==> src/rtl/i2s_transceiver_if.sv <==
// I2S transceiver bus: codec pins plus the sample-side rx strobe and tx handshake.
// The master modport is the transceiver's view; slave is the user/codec side.
interface i2s_transceiver_if #(
  parameter int DataWidth = 24
);
  logic                 enable;
  logic                 mclk;
  logic                 sclk;
  logic                 lrck;
  logic                 adc;
  logic                 dac;
  logic [DataWidth-1:0] rxData;
  logic                 rxChannel;
  logic                 rxValid;
  logic [DataWidth-1:0] txLeft;
  logic [DataWidth-1:0] txRight;
  logic                 txValid;
  logic                 txReady;
  logic                 underrun;
  logic                 clearUnderrun;

  modport master (
    input  enable, adc, txLeft, txRight, txValid, clearUnderrun,
    output mclk, sclk, lrck, dac, rxData, rxChannel, rxValid, txReady, underrun
  );

  modport slave (
    output enable, adc, txLeft, txRight, txValid, clearUnderrun,
    input  mclk, sclk, lrck, dac, rxData, rxChannel, rxValid, txReady, underrun
  );
endinterface

==> src/rtl/i2s_transceiver.sv <==
// I2S master transceiver: generates mclk/sclk/lrck from clk, serialises a buffered
// stereo pair with the standard one-bit delay and deserialises the ADC stream.
module i2s_transceiver #(
  parameter int DataWidth = 24,
  parameter int SlotBits  = 32,
  parameter int MclkDiv   = 2,
  parameter int SclkDiv   = 8
) (
  input  logic                clk,
  input  logic                resetN,
  i2s_transceiver_if.master   bus
);
  localparam int MW = (MclkDiv > 1) ? $clog2(MclkDiv) : 1;
  localparam int SW = $clog2(SclkDiv);
  localparam int BW = $clog2(SlotBits);
  localparam logic [MW-1:0] MclkLast = MW'(MclkDiv - 1);
  localparam logic [MW-1:0] MclkOne  = MW'(1);
  localparam logic [SW-1:0] SclkLast = SW'(SclkDiv - 1);
  localparam logic [SW-1:0] SclkOne  = SW'(1);
  localparam logic [BW-1:0] BitLast  = BW'(SlotBits - 1);
  localparam logic [BW-1:0] BitOne   = BW'(1);
  localparam logic [BW-1:0] BitData  = BW'(DataWidth);
  localparam logic [DataWidth-1:0] Zero = {DataWidth{1'b0}};

  logic                 running_r;
  logic [MW-1:0]        mdiv_r;
  logic [SW-1:0]        sdiv_r;
  logic [BW-1:0]        bit_r;
  logic                 mclk_r, sclk_r, lrck_r, dac_r;
  logic [DataWidth-1:0] tx_left_sr_r, tx_right_sr_r, rx_sr_r;
  logic [DataWidth-1:0] rx_data_r;
  logic                 rx_channel_r, rx_valid_r;
  logic [DataWidth-1:0] hold_left_r, hold_right_r;
  logic                 tx_ready_r, underrun_r;

  logic                 sclk_rise_s, sclk_fall_s, bit_wrap_s, frame_start_s;
  logic                 tx_bit_s, rx_bit_s, accept_s;
  logic [BW-1:0]        bit_next_s;

  assign sclk_rise_s   = (sdiv_r == SclkLast) && !sclk_r;
  assign sclk_fall_s   = (sdiv_r == SclkLast) && sclk_r;
  assign bit_wrap_s    = (bit_r == BitLast);
  assign bit_next_s    = bit_wrap_s ? {BW{1'b0}} : bit_r + BitOne;
  // A frame starts on the right->left wrap, or on the first cycle after enable rises.
  assign frame_start_s = bus.enable && (!running_r || (sclk_fall_s && bit_wrap_s && lrck_r));
  assign tx_bit_s      = (bit_next_s >= BitOne) && (bit_next_s <= BitData);
  assign rx_bit_s      = (bit_r >= BitOne) && (bit_r <= BitData);
  assign accept_s      = bus.txValid && tx_ready_r;

  // Clock generation, bit/slot counting, serialiser and deserialiser.
  always_ff @(posedge clk or negedge resetN) begin
    if (!resetN) begin
      running_r     <= 1'b0;
      mdiv_r        <= {MW{1'b0}};
      sdiv_r        <= {SW{1'b0}};
      bit_r         <= {BW{1'b0}};
      mclk_r        <= 1'b0;
      sclk_r        <= 1'b0;
      lrck_r        <= 1'b0;
      dac_r         <= 1'b0;
      tx_left_sr_r  <= Zero;
      tx_right_sr_r <= Zero;
      rx_sr_r       <= Zero;
      rx_data_r     <= Zero;
      rx_channel_r  <= 1'b0;
      rx_valid_r    <= 1'b0;
    end else if (!bus.enable) begin
      running_r     <= 1'b0;
      mdiv_r        <= {MW{1'b0}};
      sdiv_r        <= {SW{1'b0}};
      bit_r         <= {BW{1'b0}};
      mclk_r        <= 1'b0;
      sclk_r        <= 1'b0;
      lrck_r        <= 1'b0;
      dac_r         <= 1'b0;
      tx_left_sr_r  <= Zero;
      tx_right_sr_r <= Zero;
      rx_sr_r       <= Zero;
      rx_valid_r    <= 1'b0;
    end else begin
      running_r  <= 1'b1;
      rx_valid_r <= 1'b0;
      if (mdiv_r == MclkLast) begin
        mdiv_r <= {MW{1'b0}};
        mclk_r <= ~mclk_r;
      end else begin
        mdiv_r <= mdiv_r + MclkOne;
      end
      if (sdiv_r == SclkLast) begin
        sdiv_r <= {SW{1'b0}};
        sclk_r <= ~sclk_r;
      end else begin
        sdiv_r <= sdiv_r + SclkOne;
      end
      if (sclk_fall_s) begin
        bit_r <= bit_next_s;
        if (bit_wrap_s) begin
          lrck_r <= ~lrck_r;
        end
        // Slot bits 1..DataWidth carry the sample MSB first; everything else idles low.
        if (tx_bit_s) begin
          if (lrck_r) begin
            dac_r         <= tx_right_sr_r[DataWidth-1];
            tx_right_sr_r <= {tx_right_sr_r[DataWidth-2:0], 1'b0};
          end else begin
            dac_r         <= tx_left_sr_r[DataWidth-1];
            tx_left_sr_r  <= {tx_left_sr_r[DataWidth-2:0], 1'b0};
          end
        end else begin
          dac_r <= 1'b0;
        end
      end
      if (frame_start_s) begin
        tx_left_sr_r  <= tx_ready_r ? Zero : hold_left_r;
        tx_right_sr_r <= tx_ready_r ? Zero : hold_right_r;
      end
      if (sclk_rise_s && rx_bit_s) begin
        rx_sr_r <= {rx_sr_r[DataWidth-2:0], bus.adc};
        if (bit_r == BitData) begin
          rx_data_r    <= {rx_sr_r[DataWidth-2:0], bus.adc};
          rx_channel_r <= lrck_r;
          rx_valid_r   <= 1'b1;
        end
      end
    end
  end

  // Holding buffer, tx handshake and sticky underrun; unaffected by enable.
  always_ff @(posedge clk or negedge resetN) begin
    if (!resetN) begin
      hold_left_r  <= Zero;
      hold_right_r <= Zero;
      tx_ready_r   <= 1'b1;
      underrun_r   <= 1'b0;
    end else begin
      if (frame_start_s && tx_ready_r) begin
        underrun_r <= 1'b1;
      end else if (bus.clearUnderrun) begin
        underrun_r <= 1'b0;
      end
      // A pair accepted on an empty-buffer frame start waits for the next frame.
      if (accept_s) begin
        hold_left_r  <= bus.txLeft;
        hold_right_r <= bus.txRight;
        tx_ready_r   <= 1'b0;
      end else if (frame_start_s && !tx_ready_r) begin
        tx_ready_r   <= 1'b1;
      end
    end
  end

  assign bus.mclk      = mclk_r;
  assign bus.sclk      = sclk_r;
  assign bus.lrck      = lrck_r;
  assign bus.dac       = dac_r;
  assign bus.rxData    = rx_data_r;
  assign bus.rxChannel = rx_channel_r;
  assign bus.rxValid   = rx_valid_r;
  assign bus.txReady   = tx_ready_r;
  assign bus.underrun  = underrun_r;
endmodule
==> src/flat_wrapper.sv <==
// flat-port wrapper written by rule: the top's interface ports become plain ports
module i2s_transceiver_flat 
#(
  parameter int DataWidth = 24,
  parameter int SlotBits  = 32,
  parameter int MclkDiv   = 2,
  parameter int SclkDiv   = 8
)
  (clk, resetN, bus_enable, bus_adc, bus_txLeft, bus_txRight, bus_txValid, bus_clearUnderrun, bus_mclk, bus_sclk, bus_lrck, bus_dac, bus_rxData, bus_rxChannel, bus_rxValid, bus_txReady, bus_underrun);
  i2s_transceiver_if #(.DataWidth(DataWidth)) bus_i ();
  input  logic clk;
  input  logic resetN;
  input wire logic [$bits(bus_i.enable)-1:0] bus_enable;
  input wire logic [$bits(bus_i.adc)-1:0] bus_adc;
  input wire logic [$bits(bus_i.txLeft)-1:0] bus_txLeft;
  input wire logic [$bits(bus_i.txRight)-1:0] bus_txRight;
  input wire logic [$bits(bus_i.txValid)-1:0] bus_txValid;
  input wire logic [$bits(bus_i.clearUnderrun)-1:0] bus_clearUnderrun;
  output wire logic [$bits(bus_i.mclk)-1:0] bus_mclk;
  output wire logic [$bits(bus_i.sclk)-1:0] bus_sclk;
  output wire logic [$bits(bus_i.lrck)-1:0] bus_lrck;
  output wire logic [$bits(bus_i.dac)-1:0] bus_dac;
  output wire logic [$bits(bus_i.rxData)-1:0] bus_rxData;
  output wire logic [$bits(bus_i.rxChannel)-1:0] bus_rxChannel;
  output wire logic [$bits(bus_i.rxValid)-1:0] bus_rxValid;
  output wire logic [$bits(bus_i.txReady)-1:0] bus_txReady;
  output wire logic [$bits(bus_i.underrun)-1:0] bus_underrun;
  assign bus_i.enable = bus_enable;
  assign bus_i.adc = bus_adc;
  assign bus_i.txLeft = bus_txLeft;
  assign bus_i.txRight = bus_txRight;
  assign bus_i.txValid = bus_txValid;
  assign bus_i.clearUnderrun = bus_clearUnderrun;
  assign bus_mclk = bus_i.mclk;
  assign bus_sclk = bus_i.sclk;
  assign bus_lrck = bus_i.lrck;
  assign bus_dac = bus_i.dac;
  assign bus_rxData = bus_i.rxData;
  assign bus_rxChannel = bus_i.rxChannel;
  assign bus_rxValid = bus_i.rxValid;
  assign bus_txReady = bus_i.txReady;
  assign bus_underrun = bus_i.underrun;
  i2s_transceiver #(.DataWidth(DataWidth), .SlotBits(SlotBits), .MclkDiv(MclkDiv), .SclkDiv(SclkDiv)) u_core (.clk(clk), .resetN(resetN), .bus(bus_i));
endmodule
==> config.mk <==
export PLATFORM = ihp-sg13g2
export DESIGN_NAME = i2s_transceiver_flat
export DESIGN_NICKNAME = d
export VERILOG_FILES = /design/src/rtl/i2s_transceiver_if.sv /design/src/rtl/i2s_transceiver.sv /design/src/flat_wrapper.sv
export SDC_FILE = /design/constraint.sdc
export NUM_CORES = 1
export LEC_CHECK = 0
export ABC_AREA = 1
export BUFFER_PORTS_ARGS = -buffer_cell sg13g2_buf_2
export CORE_AREA = 35 35 207 210
export DETAILED_ROUTE_END_ITERATION = 12
export DIE_AREA = 0 0 242 245
export PLACE_DENSITY = 0.73
export SLEW_MARGIN = 20
export SYNTH_ARGS = -nofsm -noshare
export SYNTH_HDL_FRONTEND = slang
export SYNTH_SLANG_ARGS = --single-unit
==> constraint.sdc <==
create_clock -name clk -period 1.6 [get_ports clk]
set_clock_uncertainty 0.15 [all_clocks]
set_input_delay 0.24 -clock clk [delete_from_list [all_inputs] [get_ports clk]]
set_output_delay 0.24 -clock clk [all_outputs]
set_load 0.005 [all_outputs]
==> summary.md, run 1 <==
| Metric | Value |
|---|---|
| GR Util Metal3 | `7.84%` |
| Avg Inst Size Synth | `19.0 um2` |
| Tcrit/Tclk final | `91.1%` |
| DRC | `0` |
| Ports | `86` |
| Clk pin slew, worst setup/hold paths | `20 ps` |
| Share of layout cells above drive strength 1 | `20.8%` |
| Routed WL per cell | `26.0 um` |
| DRT iter0 DRCs | `180` |
| Clk Latency, worst-skew pair | `380 ps` |
| Startpoint types | `flop` |
| All-Layer GR Usage | `5.54%` |
| Fill cells | `1500` |
| Setup crit start | `u_core.bus.sclk` |
| Pwr Total | `11100 uW` |
| Critical path required time | `1700 ps` |
| Setup bufs post-CTS | `0` |
| Initial Utilization | `44.6%` |
| Pins Over Slew Limit | `0` |
| Clk sinks | `161` |
| Leakage dissipation | `0.932 uW` |
| Outcome | `finished with violations` |
| Vias in the first global route | `5776` |
| Top cell type's share of synthesized area | `60.5%` |
| Gr ovfl total | `0` |
| VDD IR max | `9730 uV` |
| Antenna Nets Post-Route | `0` |
| Most frequent cells in the layout | `dfrbpq_1 (161), buf_2 (97), buf_1 (94)` |
| Num CTS Buffers | `49` |
| Worst Setup End Kind | `flop` |
| Top cells by area, synth | `dfrbpq_1 (60%), mux2_1 (6.5%), a21oi_1 (4.6%)` |
| Post-DP Area | `14100 um2` |
| Grt peak-use layer | `Metal2` |
| Synth Cell Area | `13000 um2` |
| Fin area | `16400 um2` |
| DIE WIDTH | `242 um` |
| Worst R2R End | `u_core.tx_right_sr_r[9]` |
| Total core area | `29200 um2` |
| Layout Nets | `989` |
| Post-synthesis sequential area ratio | `60.5%` |
| Synth Warn # | `1` |
| Via/cell ratio | `5.78` |
| CTS tree | `built` |
| Maximum fanout along the worst path | `8` |
| Die Y | `245 um` |
| Number of well taps | `0` |
| Crit Path Class | `flop to flop` |
| Arrival time worst endpoint | `1560 ps` |
| Global-route wire length before repair | `38.4 mm` |
| Initial antenna violation count | `0` |
| Diode count | `0` |
| Syn_nets | `741` |
| Routed wire length | `24.3 mm` |
| Hold Violations, Final | `0` |
| GP Congestion | `0.499` |
| Worst flop-to-flop path startpoint | `u_core.bus.sclk` |
| Row Count | `45` |
| Worst Reg2Reg Path Length in Cells | `8` |
| Detailed placement HPWL | `18.1 mm` |
| Synth area leader | `dfrbpq_1` |
| # Max-Cap Violations | `0` |
| GR Util Metal2 | `15.0%` |
| Number of synthesized register bits | `161` |
| Worst Max-Slew Pin Slew | `244 ps` |
| H-tree depth | `5` |
| Die ar. | `59300 um2` |
| Max-fanout violation count | `1` |
| CTS root buffer | `buf_8` |
| Area grow syn2layout | `26.1%` |
| Netlist cell types | `24` |
| Final setup TNS | `0 ps` |
| Largest net degree at the start of global routing | `17` |
| Post-route minimum period | `1460 ps` |
| Pwr dens | `678 nW/um2` |
| Final setup vio count | `0` |
| Failing checks | `max-fanout violations` |
| Commonest non-fill, non-tap cell in the layout | `dfrbpq_1` |
| Flop2flop setup slack | `140 ps` |
| Worst min-delay path class | `input pin to async pin` |
| Clock buffer depth | `3` |
| Maximum clock frequency | `686 MHz` |
| GRT Metal4 Usage | `0.0571%` |
| Synth Instances | `687` |
| Main flop type after synthesis | `dfrbpq_1` |
| IO buf count | `85` |
| Max-slew headroom | `90.3%` |
| RSZ-0062 raised after global routing | `false` |
| Detailed-route via count | `5401` |
| Drt first pass iters | `4` |
## synth_stat cells, types with 15 or more instances
library cell and count:
nor2_1 65, a21oi_1 66, buf_1 16, a21oi_2 19
dfrbpq_1 161, mux2_1 47, nand2_1 69, nand4_1 46
o21ai_1 66, inv_1 53, nor2_2 15, buf_2 17
## kinds of logic after synthesis
kind of cell           Yosys count  synth area share, %
AO/OA/AOI/OAI                  151                 11.3
XOR/XNOR                         1                0.111
buffers and inverters          106                 7.05
flip-flops                     161                 60.5
multiplexers                    47                 6.54
AND/OR/NAND/NOR                221                 14.5
## metal layers
metal	share of wire [%]	up-vias	wire length [um]
Metal4	2.0	0	491
Metal3	39	72	9370
Metal2	59	2376	14500
Metal1	-	2953	-
Metal5	0	-	0
## per-stage QoR
stage               setup WS [ps]  hold slack [ps]  util, %  cells
floorplan                     402             94.3        -    687
global placement              179              104     48.2    832
detailed placement            124              108     48.2    832
CTS                           109              105     56.2    934
global route                 13.1              111     56.2    934
finish                        143              110     56.2    934
## worst max-delay path, stage by stage (launching register included)
cell	delay, ps
dfrbpq_1	200
inv_1	60
nor3_2	180
nand3_1	140
nand2_2	130
buf_8	110
buf_1	140
nand4_1	130
a21oi_1	90
## area by class of cell
cell class	count	area, um2	area share (%)
sequential	161	7890	48.0
clock inverter	1	5.44	0.0331
inverter	55	307	1.87
clock buffer	49	1500	9.15
multi-input combinational	420	4230	25.8
timing repair buffer	248	2500	15.2
## where the power goes
part / switching (uW) / internal (uW)
combinational: 301 / 387
sequential: 175 / 6020
clock: 1290 / 2960
total: 1770 / 9370
## worst max-delay path by stage
stage / endpoint / slack (ps) / depth (start not counted)
after global routing: u_core.tx_right_sr_r[9] / 10 / 8
after detailed placement: u_core.tx_right_sr_r[9] / 120 / 8
after floorplan: u_core.tx_left_sr_r[10] / 400 / 9
after global placement: u_core.tx_right_sr_r[9] / 180 / 8
after CTS: u_core.tx_left_sr_r[7] / 110 / 7
final: u_core.tx_right_sr_r[9] / 140 / 8
## flip-flops by register name, indices dropped and copies added (netlist names), 3 cells and up
signal                count
u_core.hold_right_r      24
u_core.tx_left_sr_r      24
u_core.bit_r              5
u_core.hold_left_r       24
u_core.sdiv_r             3
u_core.rx_sr_r           23
u_core.bus.rxData        24
u_core.tx_right_sr_r     24
## repair_timing
| action | in CTS | in global routing |
|---|---|---|
| setup endpoints to repair | 0 | 1 |
| endpoints found under the hold margin | 56 | 0 |
| hold buffers | 52 | 0 |
| gates resized for setup | 0 | 1 |
Note: power is estimated with default switching activity, not from simulation.
==> inputs of run 2 (changes only) <==
--- a/config.mk
+++ b/config.mk
@@ -7,10 +7,12 @@
 export LEC_CHECK = 0
 export ABC_AREA = 1
 export BUFFER_PORTS_ARGS = -buffer_cell sg13g2_buf_2
+export CELL_PAD_IN_SITES_DETAIL_PLACEMENT = 1
+export CELL_PAD_IN_SITES_GLOBAL_PLACEMENT = 1
 export CORE_AREA = 35 35 207 210
 export DETAILED_ROUTE_END_ITERATION = 12
 export DIE_AREA = 0 0 242 245
-export PLACE_DENSITY = 0.73
+export PLACE_DENSITY = 0.85
 export SLEW_MARGIN = 20
 export SYNTH_ARGS = -nofsm -noshare
 export SYNTH_HDL_FRONTEND = slang
==> run 2 against run 1 <==
  * The run still ends with max-fanout violations unresolved
  * Via count increased by 8.1%
  * Cell area is 0.81% higher
  * Maximum frequency decreased by 6.2%
  * Sequential power hardly changed
  * Final cell count grew 0.86%
  * Setup slack worse by 96 ps
  * Global-route usage is 1.1 points higher
  * Core utilization increased by 0.45 points
  * First-iteration DRC count rose by 51%
==> summary.md, run 2 (synthesis gave the netlist of run 1 again) <==
| Metric | Value |
|---|---|
| Layout Nets | `997` |
| Flop2flop setup slack | `50 ps` |
| CP Depth | `7` |
| Clock share of power | `38.3%` |
| Pwr Total | `11300 uW` |
| Sequential Power Share | `55.0%` |
| Pins Over Slew Limit | `0` |
| Fin area | `16600 um2` |
| Final setup vio count | `0` |
| Slowest CP cell | `o21ai_1` |
| Initial Utilization | `44.6%` |
| Most frequent cells in the layout | `dfrbpq_1 (161), buf_2 (104), buf_1 (91)` |
| Pint | `9380 uW` |
| Maximum clock frequency | `644 MHz` |
| Worst flop-to-flop path startpoint | `u_core.sdiv_r[0]` |
| Comb pwr share | `6.7%` |
| Critical path required time | `1660 ps` |
| Max stage delay on crit path | `220 ps` |
| Drt first pass iters | `4` |
| Post-route minimum period | `1550 ps` |
| Metal2 WL | `17.1 mm` |
| Worst min-delay path class | `flop to flop` |
| Layout Utilization | `56.7%` |
| DIE WIDTH | `242 um` |
| RSZ-0062 raised after global routing | `true` |
| Critical path's top delay family | `simple AND/OR/NAND/NOR gates` |
| Hold Path Sink | `u_core.mdiv_r` |
| Vias in the first global route | `6141` |
| Worst Reg2Reg Path Length in Cells | `7` |
| Via/cell ratio | `6.20` |
| Clk Latency, worst-skew pair | `380 ps` |
| Worst R2R End | `u_core.tx_left_sr_r[0]` |
| Startpoint types | `flop` |
| Worst Setup End Kind | `flop` |
| Commonest non-fill, non-tap cell in the layout | `dfrbpq_1` |
| CP bufs+invs | `1` |
| DRC | `0` |
| Crit Path Class | `flop to flop` |
| Die Y | `245 um` |
| CTS tree | `built` |
| Switching Share | `16.9%` |
| H-tree depth | `5` |
| Detailed placement HPWL | `19.2 mm` |
| Routed wire length | `30.0 mm` |
| Largest net degree at the start of global routing | `17` |
| Post-DP Area | `14100 um2` |
| Share of layout cells above drive strength 1 | `21.8%` |
| Metal3 wire length | `11.8 mm` |
| Num CTS Buffers | `49` |
| Area grow syn2layout | `27.1%` |
| DRT iter0 DRCs | `272` |
| Metal4 wire length | `1.11 mm` |
| Row Count | `45` |
| IO buf count | `85` |
| GP Congestion | `0.528` |
| CP cell instances | `nand2_2, nor3_2, nand3_1, nand2_2, buf_1, nand3_1, o21ai_1` |
| Maximum fanout along the worst path | `7` |
| Hold Violations, Final | `0` |
| Clock buffer depth | `3` |
| CTS root buffer | `buf_8` |
| Leakage dissipation | `0.829 uW` |
| Hold depth | `1` |
| # Max-Cap Violations | `0` |
| Detailed-route via count | `5841` |
| Routed WL per cell | `31.9 um` |
| Max-slew headroom | `90.9%` |
| Die ar. | `59300 um2` |
| Global-route wire length before repair | `45.1 mm` |
| Diode count | `0` |
| All-Layer GR Usage | `6.61%` |
| Max-fanout violation count | `1` |
| Hold path startpoint | `u_core.mdiv_r` |
| Outcome | `finished with violations` |
| Ports | `86` |
| Arrival time worst endpoint | `1610 ps` |
| Gr ovfl total | `0` |
| Pwr dens | `682 nW/um2` |
| Number of well taps | `0` |
| Clk sinks | `161` |
| Tcrit/Tclk final | `97.1%` |
| Antenna Nets Post-Route | `0` |
| Total core area | `29200 um2` |
| WHS | `118 ps` |
| VDD IR max | `7690 uV` |
| Failing checks | `max-fanout violations` |
| Worst Max-Slew Pin Slew | `228 ps` |
| NetSw | `1910 uW` |
| Clk pin slew, worst setup/hold paths | `30 ps` |
| Initial antenna violation count | `0` |
-- run 2: cell types whose count changed in the layout (fill, tap and decap cells not counted), sizes merged --
cell and change:
buf +7, dlygate4sd3 +1
-- run 2: how the worst max path moves through the flow --
stage                     startpoint                  endpoint  slack (ps)
floorplan           u_core.sdiv_r[0]   u_core.tx_left_sr_r[10]         400
global placement     u_core.bus.sclk  u_core.tx_right_sr_r[17]         160
detailed placement  u_core.sdiv_r[0]      u_core.bus.rxData[3]         110
CTS                  u_core.bus.sclk   u_core.tx_right_sr_r[6]          60
global route        u_core.sdiv_r[0]    u_core.tx_left_sr_r[0]         -40
finish              u_core.sdiv_r[0]    u_core.tx_left_sr_r[0]          50
-- run 2: cell type report --
| cell class | instances | area, um2 |
|---|---|---|
| clock inverters | 1 | 5.44 |
| multi-input cells | 420 | 4240 |
| flip-flops and latches | 161 | 7890 |
| repair buffers | 256 | 2630 |
| clock buffers | 49 | 1500 |
| inverters | 55 | 307 |
| fillers | 1814 | 12700 |
-- run 2: what timing repair did --
action | in CTS | in global routing
hold endpoints to repair | 58 | 0
hold buffers | 53 | 0
setup buffers | 0 | 6
endpoints found under the setup margin | 0 | 20
resized for setup | 0 | 4
-- run 2: power groups by stage --
stage | logic (uW) | clock network (uW) | registers, uW
final | 752 | 4330 | 6210
after CTS | 719 | 4320 | 6200
after global routing | 818 | 4560 | 6250
after global placement | 599 | 0 | 6220
after detailed placement | 624 | 0 | 6240
after floorplan | 419 | 0 | 6170
-- run 2: per-layer routing --
metal | GRT usage [%] | part of all wire, % | up-vias
Metal5 | 0 | 0 | -
Metal4 | 0.478 | 3.7 | 0
Metal3 | 9.36 | 39 | 113
Metal2 | 17.5 | 57 | 2751
Metal1 | - | - | 2977
-- run 2: through the flow --
| stage | setup TNS, ps | setup WS [ps] | cells |
|---|---|---|---|
| 6_report | 0 | 46.4 | 942 |
| 2_1_floorplan | 0 | 402 | 687 |
| 5_1_grt | -128 | -41.1 | 942 |
| 3_5_place_dp | 0 | 105 | 833 |
| 4_1_cts | 0 | 62.4 | 936 |
| 3_3_place_gp | 0 | 157 | 833 |
==> inputs of run 3 (changes only) <==
--- a/config.mk
+++ b/config.mk
@@ -5,13 +5,13 @@
 export SDC_FILE = /design/constraint.sdc
 export NUM_CORES = 1
 export LEC_CHECK = 0
-export ABC_AREA = 1
 export BUFFER_PORTS_ARGS = -buffer_cell sg13g2_buf_2
 export CELL_PAD_IN_SITES_DETAIL_PLACEMENT = 1
 export CELL_PAD_IN_SITES_GLOBAL_PLACEMENT = 1
-export CORE_AREA = 35 35 207 210
+export CORE_AREA = 35 35 212 215
 export DETAILED_ROUTE_END_ITERATION = 12
-export DIE_AREA = 0 0 242 245
+export DIE_AREA = 0 0 247 250
+export MAX_ROUTING_LAYER = Metal4
 export PLACE_DENSITY = 0.85
 export SLEW_MARGIN = 20
 export SYNTH_ARGS = -nofsm -noshare
==> run 3 against run 2 <==
  * The flow still finishes with violations (max-fanout violations)
  * Setup slack gained 22 ps
  * Synthesized cell count rose by 13%
  * Critical path depth is 2 higher
  * Maximum frequency grew 1.4%
==> summary.md, run 3 <==
| Metric | Value |
|---|---|
| Row Count | `46` |
| Failing checks | `max-fanout violations` |
| Netlist cell types | `30` |
| DRC | `0` |
| VDD IR max | `11700 uV` |
| Ports | `86` |
| Final setup vio count | `0` |
| Hold Path Sink | `u_core.mdiv_r` |
| IO buf count | `85` |
| Area grow syn2layout | `25.7%` |
| Worst Reg2Reg Path Length in Cells | `7` |
| Synth Warn # | `1` |
| Worst Setup End Kind | `flop` |
| Main flop type after synthesis | `dfrbpq_1` |
| Top cells by area, synth | `dfrbpq_1 (57%), o21ai_1 (6.2%), a21oi_1 (5.0%)` |
| Fin area | `17400 um2` |
| Synth cell count leaders | `dfrbpq_1 (161), o21ai_1 (94), a21oi_1 (76)` |
| Hold depth | `1` |
| Routed WL per cell | `30.7 um` |
| Detailed-route via count | `6439` |
| Die ar. | `61800 um2` |
| Worst min-delay path class | `flop to flop` |
| Most frequent cell after synthesis | `dfrbpq_1` |
| Startpoint types | `input pin` |
| Post-synthesis sequential area ratio | `56.9%` |
| DRT iter0 DRCs | `285` |
| Pwr Total | `11200 uW` |
| Global-route wire length before repair | `49.3 mm` |
| Critical path required time | `1690 ps` |
| Clk pin slew, worst setup/hold paths | `30 ps` |
| WHS | `108 ps` |
| Clk Latency, worst-skew pair | `370 ps` |
| Clk sinks | `161` |
| Initial Utilization | `45.1%` |
| Number of synthesized register bits | `161` |
| Hold path startpoint | `u_core.mdiv_r` |
| Tcrit/Tclk final | `95.7%` |
| Slowest CP cell | `dlygate4sd3_1` |
| Die Y | `250 um` |
| Vias in the first global route | `7003` |
| # Max-Cap Violations | `0` |
| Num CTS Buffers | `49` |
| Syn_nets | `831` |
| Max stage delay on crit path | `370 ps` |
| Largest net degree at the start of global routing | `17` |
| GP Congestion | `0.623` |
| Synth area leader | `dfrbpq_1` |
| Commonest non-fill, non-tap cell in the layout | `dfrbpq_1` |
| CTS tree | `built` |
| Flop2flop setup slack | `70 ps` |
| Layout Utilization | `56.8%` |
| DIE WIDTH | `247 um` |
| H-tree depth | `5` |
| Synth Instances | `777` |
| Routed wire length | `31.8 mm` |
| Total core area | `30700 um2` |
| Synth Cell Area | `13900 um2` |
| Maximum fanout along the worst path | `8` |
| CTS root buffer | `buf_8` |
| Number of well taps | `0` |
| Via/cell ratio | `6.23` |
| All-Layer GR Usage | `9.34%` |
| Crit Path Class | `input pin to flop` |
| CP cell instances | `dlygate4sd3_1, buf_2, and3_2, nand4_1, buf_1, buf_1, buf_2, a21o_1, a21oi_1` |
| Diode count | `0` |
| Worst flop-to-flop path startpoint | `u_core.sdiv_r[1]` |
| Pwr dens | `643 nW/um2` |
| Leakage dissipation | `0.858 uW` |
| Gr ovfl total | `0` |
| Hold Violations, Final | `0` |
| Most frequent cells in the layout | `dfrbpq_1 (161), buf_1 (114), buf_2 (105)` |
| Drt first pass iters | `4` |
| Pins Over Slew Limit | `0` |
| Post-route minimum period | `1530 ps` |
| Clock buffer depth | `3` |
| Arrival time worst endpoint | `1620 ps` |
| Avg Inst Size Synth | `17.8 um2` |
| Layout Nets | `1089` |
| Share of layout cells above drive strength 1 | `16.4%` |
| Top cell type's share of synthesized area | `56.9%` |
| Outcome | `finished with violations` |
| Initial antenna violation count | `0` |
| Post-DP Area | `15000 um2` |
| Detailed placement HPWL | `21.8 mm` |
| Antenna Nets Post-Route | `0` |
| Max-fanout violation count | `1` |
| Max-slew headroom | `88.5%` |
| Worst R2R End | `u_core.tx_right_sr_r[20]` |
| Worst Max-Slew Pin Slew | `289 ps` |
| Maximum clock frequency | `653 MHz` |
==> run 3: logic make-up (layout without fill, tap and decap cells) <==
kind of cell / count (synthesis) / after routing / share of synthesized area [%]
DFF: 161 / 161 / 56.9
and+or+nand+nor: 163 / 163 / 9.78
xor gates and xnor gates: 8 / 8 / 0.838
muxes: 29 / 29 / 3.80
buffers and inverters: 148 / 405 / 8.56
AOI/OAI and AO/OA: 268 / 268 / 20.1
==> run 3: how the worst max path moves through the flow <==
stage / start / to / slack (ps) / cells past startpoint
after floorplan: u_core.bit_r[4] / u_core.tx_left_sr_r[10] / 310 / 9
after global placement: u_core.bus.sclk / u_core.tx_right_sr_r[10] / 80 / 7
after detailed placement: u_core.sdiv_r[0] / u_core.tx_right_sr_r[10] / -10 / 6
after CTS: u_core.bus.sclk / u_core.tx_right_sr_r[10] / 2 / 7
after global routing: u_core.bus.sclk / u_core.tx_right_sr_r[10] / -30 / 7
final: bus_enable / u_core.tx_right_sr_r[20] / 70 / 9
==> run 3: through the flow <==
| stage | setup WS [ps] | TNS (ps) | std cells |
|---|---|---|---|
| global placement | 81.9 | 0 | 925 |
| global route | -25.9 | -87.2 | 1034 |
| floorplan | 305 | 0 | 777 |
| finish | 68.4 | 0 | 1034 |
| CTS | 2.33 | 0 | 1029 |
| detailed placement | -12.3 | -19.6 | 925 |
==> run 3: power breakdown <==
part / switching, uW / total [uW] / internal (uW)
registers: 91.5 / 6090 / 6000
clock network: 1350 / 4320 / 2960
logic: 443 / 795 / 352
==> run 3: per-layer routing <==
layer | vias up | global-route usage (%) | wire, um
Metal1 | 3309 | - | -
Metal2 | 2993 | 18.0 | 18100
Metal3 | 137 | 9.77 | 12900
Metal4 | 0 | 0.188 | 869
Metal5 | - | - | 0
==> run 3: layout make-up <==
type                    count  area (um2)
fillers                  1951       13300
flip-flops and latches    161        7890
multi-input cells         468        4790
repair buffers            281        2840
clock buffers              49        1500
inverters                  74         403
clock inverters             1        5.44
==> run 3: critical path, delay by kind of cell <==
| family | cells | cell delay [ps] |
|---|---|---|
| buf+inv | 5 | 870 |
| compound gates | 2 | 210 |
| simple gates | 2 | 300 |
==> run 3: what timing repair did <==
item	in CTS	in global routing
cloned	0	0
endpoints found under the setup margin	17	48
gates resized for setup	0	11
setup buffers	1	5
hold buffers	53	0
pin swaps	2	5
endpoints found under the hold margin	56	0
